### src/rtl/cdc_pkg.sv
// Shared definitions for the clock-domain-crossing receive blocks.
// Holds the receive handshake FSM states and the transfer counter width.
package cdc_pkg;

  typedef enum logic [1:0] {
    IDLE  = 2'd0,
    VALID = 2'd1,
    ACK   = 2'd2
  } hs_rx_state_t;

  localparam int XFER_CNT_W = 16;

endpackage : cdc_pkg

### src/rtl/hs_rx_ctrl.sv
// Receive side of a 4-phase req/ack crossing: captures the sender's bus once per
// request, offers it downstream with valid/ready, then acknowledges to the sender.
module hs_rx_ctrl
  import cdc_pkg::*;
#(
  parameter int DATA_WIDTH = 8
) (
  input  logic                  clk,
  input  logic                  rst_n,
  input  logic                  req_sync,
  input  logic [DATA_WIDTH-1:0] in_data,
  output logic                  ack,
  output logic                  out_valid,
  output logic [DATA_WIDTH-1:0] out_data,
  input  logic                  out_ready,
  output logic [XFER_CNT_W-1:0] xfer_cnt,
  output logic                  proto_err
);

  hs_rx_state_t          r_state;
  hs_rx_state_t          w_state_next;
  logic                  w_capture;
  logic                  w_deliver;
  logic                  w_req_drop;
  logic                  r_ack;
  logic                  r_out_valid;
  logic [DATA_WIDTH-1:0] r_data;
  logic [XFER_CNT_W-1:0] r_xfer_cnt;
  logic                  r_proto_err;

  always_comb begin
    w_state_next = r_state;
    w_capture    = 1'b0;
    w_deliver    = 1'b0;
    w_req_drop   = 1'b0;
    case (r_state)
      IDLE: begin
        if (req_sync) begin
          w_capture    = 1'b1;
          w_state_next = VALID;
        end
      end
      VALID: begin
        // Sender released its request before we acknowledged: flag it, keep the word.
        w_req_drop = !req_sync;
        if (out_ready) begin
          w_deliver    = 1'b1;
          w_state_next = ACK;
        end
      end
      ACK: begin
        if (!req_sync) begin
          w_state_next = IDLE;
        end
      end
      default: begin
        w_state_next = IDLE;
      end
    endcase
  end

  // ack and out_valid come straight from flops so the crossing sees no glitches.
  always_ff @(posedge clk) begin
    if (!rst_n) begin
      r_state     <= IDLE;
      r_ack       <= 1'b0;
      r_out_valid <= 1'b0;
      r_data      <= '0;
      r_xfer_cnt  <= '0;
      r_proto_err <= 1'b0;
    end else begin
      r_state     <= w_state_next;
      r_ack       <= (w_state_next == ACK);
      r_out_valid <= (w_state_next == VALID);
      if (w_capture) begin
        r_data <= in_data;
      end
      if (w_deliver) begin
        r_xfer_cnt <= r_xfer_cnt + XFER_CNT_W'(1);
      end
      if (w_req_drop) begin
        r_proto_err <= 1'b1;
      end
    end
  end

  assign ack       = r_ack;
  assign out_valid = r_out_valid;
  assign out_data  = r_data;
  assign xfer_cnt  = r_xfer_cnt;
  assign proto_err = r_proto_err;

endmodule : hs_rx_ctrl

### config.mk
export PLATFORM = asap7
export DESIGN_NAME = hs_rx_ctrl
export DESIGN_NICKNAME = d
export VERILOG_FILES = /design/src/rtl/cdc_pkg.sv /design/src/rtl/hs_rx_ctrl.sv
export SDC_FILE = /design/constraint.sdc
export NUM_CORES = 1
export LEC_CHECK = 0
export BUFFER_PORTS_ARGS = -buffer_cell BUFx2_ASAP7_75t_R
export CAP_MARGIN = 20
export CORE_MARGIN = 1
export CORE_UTILIZATION = 48
export CORNER = BC
export CTS_CLUSTER_SIZE = 25
export DETAILED_ROUTE_END_ITERATION = 10
export PLACE_DENSITY = 0.78
export SLEW_MARGIN = 20
export SYNTH_ARGS = -nofsm -noshare
export SYNTH_HDL_FRONTEND = slang
export SYNTH_SLANG_ARGS = --single-unit
### constraint.sdc
# times in ps, capacitances in fF
create_clock -name clk -period 170 [get_ports clk]
set_clock_uncertainty 5 [all_clocks]
set_input_delay 8.5 -clock clk [delete_from_list [all_inputs] [get_ports clk]]
set_output_delay 8.5 -clock clk [all_outputs]
set_load 2 [all_outputs]
Word level (Yosys, flattened, before mapping)
Cells that the tools add are included.

storage, ports and cells
  output and inout port bits = 27
  flip-flop bits (word level) = 29

operators by class
  add/subtract/negate cells = 1
  reductions and logical operators = 2
  multiplexer cells = 9
  eq/ne operators = 4

operators by type and width
  cell                     count
  $add A16 B1 Y16 const B  1
  $mux W2                  3
  $pmux W2 S3              1
  $mux W1                  5
  $eq A2 B1 Y1 const B     2
  $eq A2 B2 Y1 const B     2
  $logic_not A2 Y1         1
  $logic_not A1 Y1         1

Longest topological paths before layout
  depth after elaboration = 3
  gate-level depth with buffers = 6
  mapped depth without buffers = 4

Worst setup path after synthesis
Ideal clock, no wire load.

  kind = register -> register
  start = register r_xfer_cnt[1] (netlist: xfer_cnt[1])
  end = register r_xfer_cnt[11] (netlist: xfer_cnt[11])
  buffers on the path = 2
  slack = -16.9 ps
  required time = 149.9 ps
  cell stages (with the launch flop) = 7
  period minus slack after synthesis = 186.9 ps
  data arrival time = 166.8 ps
  cell sequence = DFFHQNx1 > OR4x1 > OR4x1 > BUFx6f > BUFx12f > OR4x1 > AOI21x1

on the way
  word-level cells in the longest chain between the ends = 1

RTL lines
  element                 line              source
  start, declared         hs_rx_ctrl.sv:28  logic [XFER_CNT_W-1:0] r_xfer_cnt;
  start signal, assigned  hs_rx_ctrl.sv:79  r_xfer_cnt <= r_xfer_cnt + XFER_CNT_W'(1);
  $add A16 B1 Y16         hs_rx_ctrl.sv:79

No other way between the ends.
A chain may end at the register's enable or synchronous reset.

Worst setup path in the final report
  start = register r_xfer_cnt[2] (netlist: xfer_cnt[2])
  end = register r_xfer_cnt[4] (netlist: xfer_cnt[4])

Same word-level chain as after synthesis.

==> impl_metrics.tcl <==
set metrics [dict create \
    worst_r2r_endpoint "xfer_cnt[4]$_SDFFE_PN0P_" \
    core_um2 38.9 \
    path_class "reg2reg" \
    path_common_cell "OR4x1" \
    maxSlewHeadroom_pct 79.6 \
    numCtsBuffers 3 \
    max_freq_mhz 5880 \
    ioPinCount 39 \
    fillers 204 \
    r2r-start "xfer_cnt[2]$_SDFFE_PN0P_" \
    placed_area_um2 24.2 \
    rsz0062_at_grt "yes" \
    cts_tree "built" \
    initial_core_util_pct 49.6 \
    syn-num-nets 162 \
    die_width_um 8.34 \
    drive_gt1_share_pct 52.7 \
    yosys.area_share.simple_pct 20.2 \
    grt_remaining_overflow 0 \
    dp_cells 244 \
    htreeDepth 1 \
    startpoint "xfer_cnt[2]$_SDFFE_PN0P_" \
    yosysSeqAreaShare_pct 40.8 \
    grt_max_degree 27 \
    cp_slowest_cell "DFFHQNx1" \
    cts_root_buf "BUFx2" \
    fin_total_pwr_w 0.000438 \
    setup-violations-final 1 \
    cpPeakStageDelay_ps 43 \
    drt_first_iter_violations 13 \
    hold_viol 0 \
    status "finished, violations left" \
    wl_um 394 \
    grt.total_usage_pct 7.49 \
    power_density_nw_per_um2 16800 \
    dr.pass1.iters 2 \
    synth_common_cells "INVx1, DFFHQNx1, OA211x2" \
    clk_pin_slew_ps 33 \
    synth_seq_cells 27 \
    leakagePower_nw 16.9 \
    grt_pass1_vias 1639 \
    ant_nets 0 \
    regToRegSetupSlack_ps -0.03 \
    cp-start-kind "register" \
    clock_latency_ps 37 \
    violations "setup timing" \
    synth.avg_cell_area_um2 0.129 \
    path_cells "OR4x1, OR4x1, BUFx6f, XNOR2x2, AND2x2" \
    post_cts_resized 0 \
    multi_input_area_um2 9.14 \
    die_height_um 8.34 \
    synthDistinctLibCells 25 \
    crit_fanout 9 \
    end_kind "register" \
    worstPathArrival_ps 195 \
    synth_cells 150 \
    ys_top_cells_by_area "DFFHQNx1, INVx1, OA211x2, OA31x2, AO21x1" \
    drv_cap 0 \
    synth_top_area_share_pct 40.8 \
    syn_area_um2 19.3 \
    fin_ws_ps -0.0341 \
    syn_to_final_growth_pct 35.6 \
    die_area_um2 69.5 \
    drc 0 \
    synth_compound_area_share_pct 24.7 \
    ir_drop_mv 5.91 \
    seq_area_um2 7.89 \
    gp_congestion 0.526 \
    synthXorXnorAreaFrac_pct 2.49 \
    grt_pass1_wl_um 664 \
    fin_area_um2 26.2 \
    final_nets 237 \
    fin_cells 270 \
    hold_class "in2reg" \
    ys.flop_type "DFFHQNx1" \
    fp-row-count 23 \
    min_period_over_period_pct 100 \
    vias_per_cell 5.87 \
    wl_per_cell_um 1.46 \
    clockBufferDepth 2 \
    worst-r2r-cell-count 5 \
    worst_ep_required_time_ps 195 \
    drv_slew 0 \
    ys.warnings.count 1 \
    vias 1584 \
    n_antenna_cell 0 \
    port_buffers 38 \
    yosysMostFrequentCell "INVx1" \
    synth_comb_area_leader "compound AO/OA/AOI/OAI gates" \
    yosys.area.top_type "DFFHQNx1" \
    endpoint "xfer_cnt[4]$_SDFFE_PN0P_" \
    worst_pin_slew_ps 65.2 \
    synthArstFlopShare_pct 0 \
    synthAdderAreaFrac_pct 0 \
    cts_sinks 27 \
    period_needed_ps 170 \
    dp_hpwl_um 293 \
]
## worst max-delay path: cells and delay by family, from the launching register on
family	cells	cell delay, ps
and+or+nand+nor	3	73
xor gates and xnor gates	1	22
buffers and inverters	1	18
DFF	1	43
## state kept, by name, summed over array words and instances (netlist names)
signal,cells
xfer_cnt,16
proto_err,1
r_state,2
out_data,8
## logic make-up (layout without fill, tap and decap cells)
logic type / Yosys count / after routing
AND/OR/NAND/NOR: 41 / 41
flip-flops: 27 / 27
AO/OA/AOI/OAI: 39 / 39
buffers and inverters: 40 / 114
XOR/XNOR: 3 / 3
## report_power, final
| group | internal, W | leakage, nW | switching [W] |
|---|---|---|---|
| Sequential | 0.000250 | 4.46 | 0.00000403 |
| Combinational | 0.0000445 | 12.3 | 0.0000352 |
| Clock | 0.0000318 | 0.174 | 0.0000728 |
| Total | 0.000326 | 16.9 | 0.000112 |
## area by class of cell
cell class                 instances  area share (%)
timing repair buffer              78            23.2
multi-input combinational         83            34.9
clock buffer                       4            1.11
sequential                        27            30.2
inverter                          32            5.41
tap                               46            5.13
## layout by cell type, fill, tap and decap left out
cell type and instances:
AND2x2 5, AND3x1 6, AND5x1 5, AO21x1 10
AOI211x1 1, AOI21x1 2, BUFx2 63, BUFx3 17
BUFx6f 2, DFFHQNx1 26, DFFHQNx2 1, INVx1 31
INVx2 1, NAND2x1 1, NOR2x1 5, OA211x2 11
OA21x2 4, OA31x2 5, OAI21x1 6, OR2x2 5
OR2x4 1, OR3x1 6, OR4x1 5, OR5x1 2
XNOR2x2 3
## worst min-delay path by stage
stage | from | slack (ps) | depth (start not counted) | endpoint
after global routing | req_sync | 4 | 5 | proto_err$_SDFFE_PN0P_
after detailed placement | req_sync | 25 | 3 | proto_err$_SDFFE_PN0P_
after global placement | req_sync | 25 | 3 | proto_err$_SDFFE_PN0P_
after floorplan | rst_n | 6 | 2 | proto_err$_SDFFE_PN0P_
final | req_sync | 5 | 5 | proto_err$_SDFFE_PN0P_
after CTS | out_ready | 5 | 4 | r_state[0]$_SDFF_PN0_
## layer usage
| metal | vias to the layer above | wire length (um) | global-route usage [%] |
|---|---|---|---|
| M3 | 78 | 211 | 17.1 |
| M5 | 0 | 17 | 2.73 |
| M7 | - | 0 | 0 |
| M1 | 656 | - | - |
| M4 | 22 | 33 | 2.96 |
| M2 | 828 | 131 | 13.4 |
| M6 | 0 | 0 | 0 |
## per-stage QoR
step                setup TNS [ps]  utilization [%]  setup WS, ps  hold slack [ps]
finish                     -0.0341             67.2       -0.0341             5.00
global route                 -17.1             67.2         -5.41             4.08
CTS                              0             67.2         0.521             4.71
detailed placement           -4.53             62.3         -2.32             24.9
global placement            -0.526             62.3        -0.388             24.9
floorplan                    -51.6                -         -15.7             6.43
## timing repair
item	in CTS	in global routing
setup buffers	1	0
hold buffers	20	0
hold endpoints to repair	15	0
gates cloned	1	0
pin swaps	3	0
endpoints found under the setup margin	3	7
(Power assumes the default switching activity.)
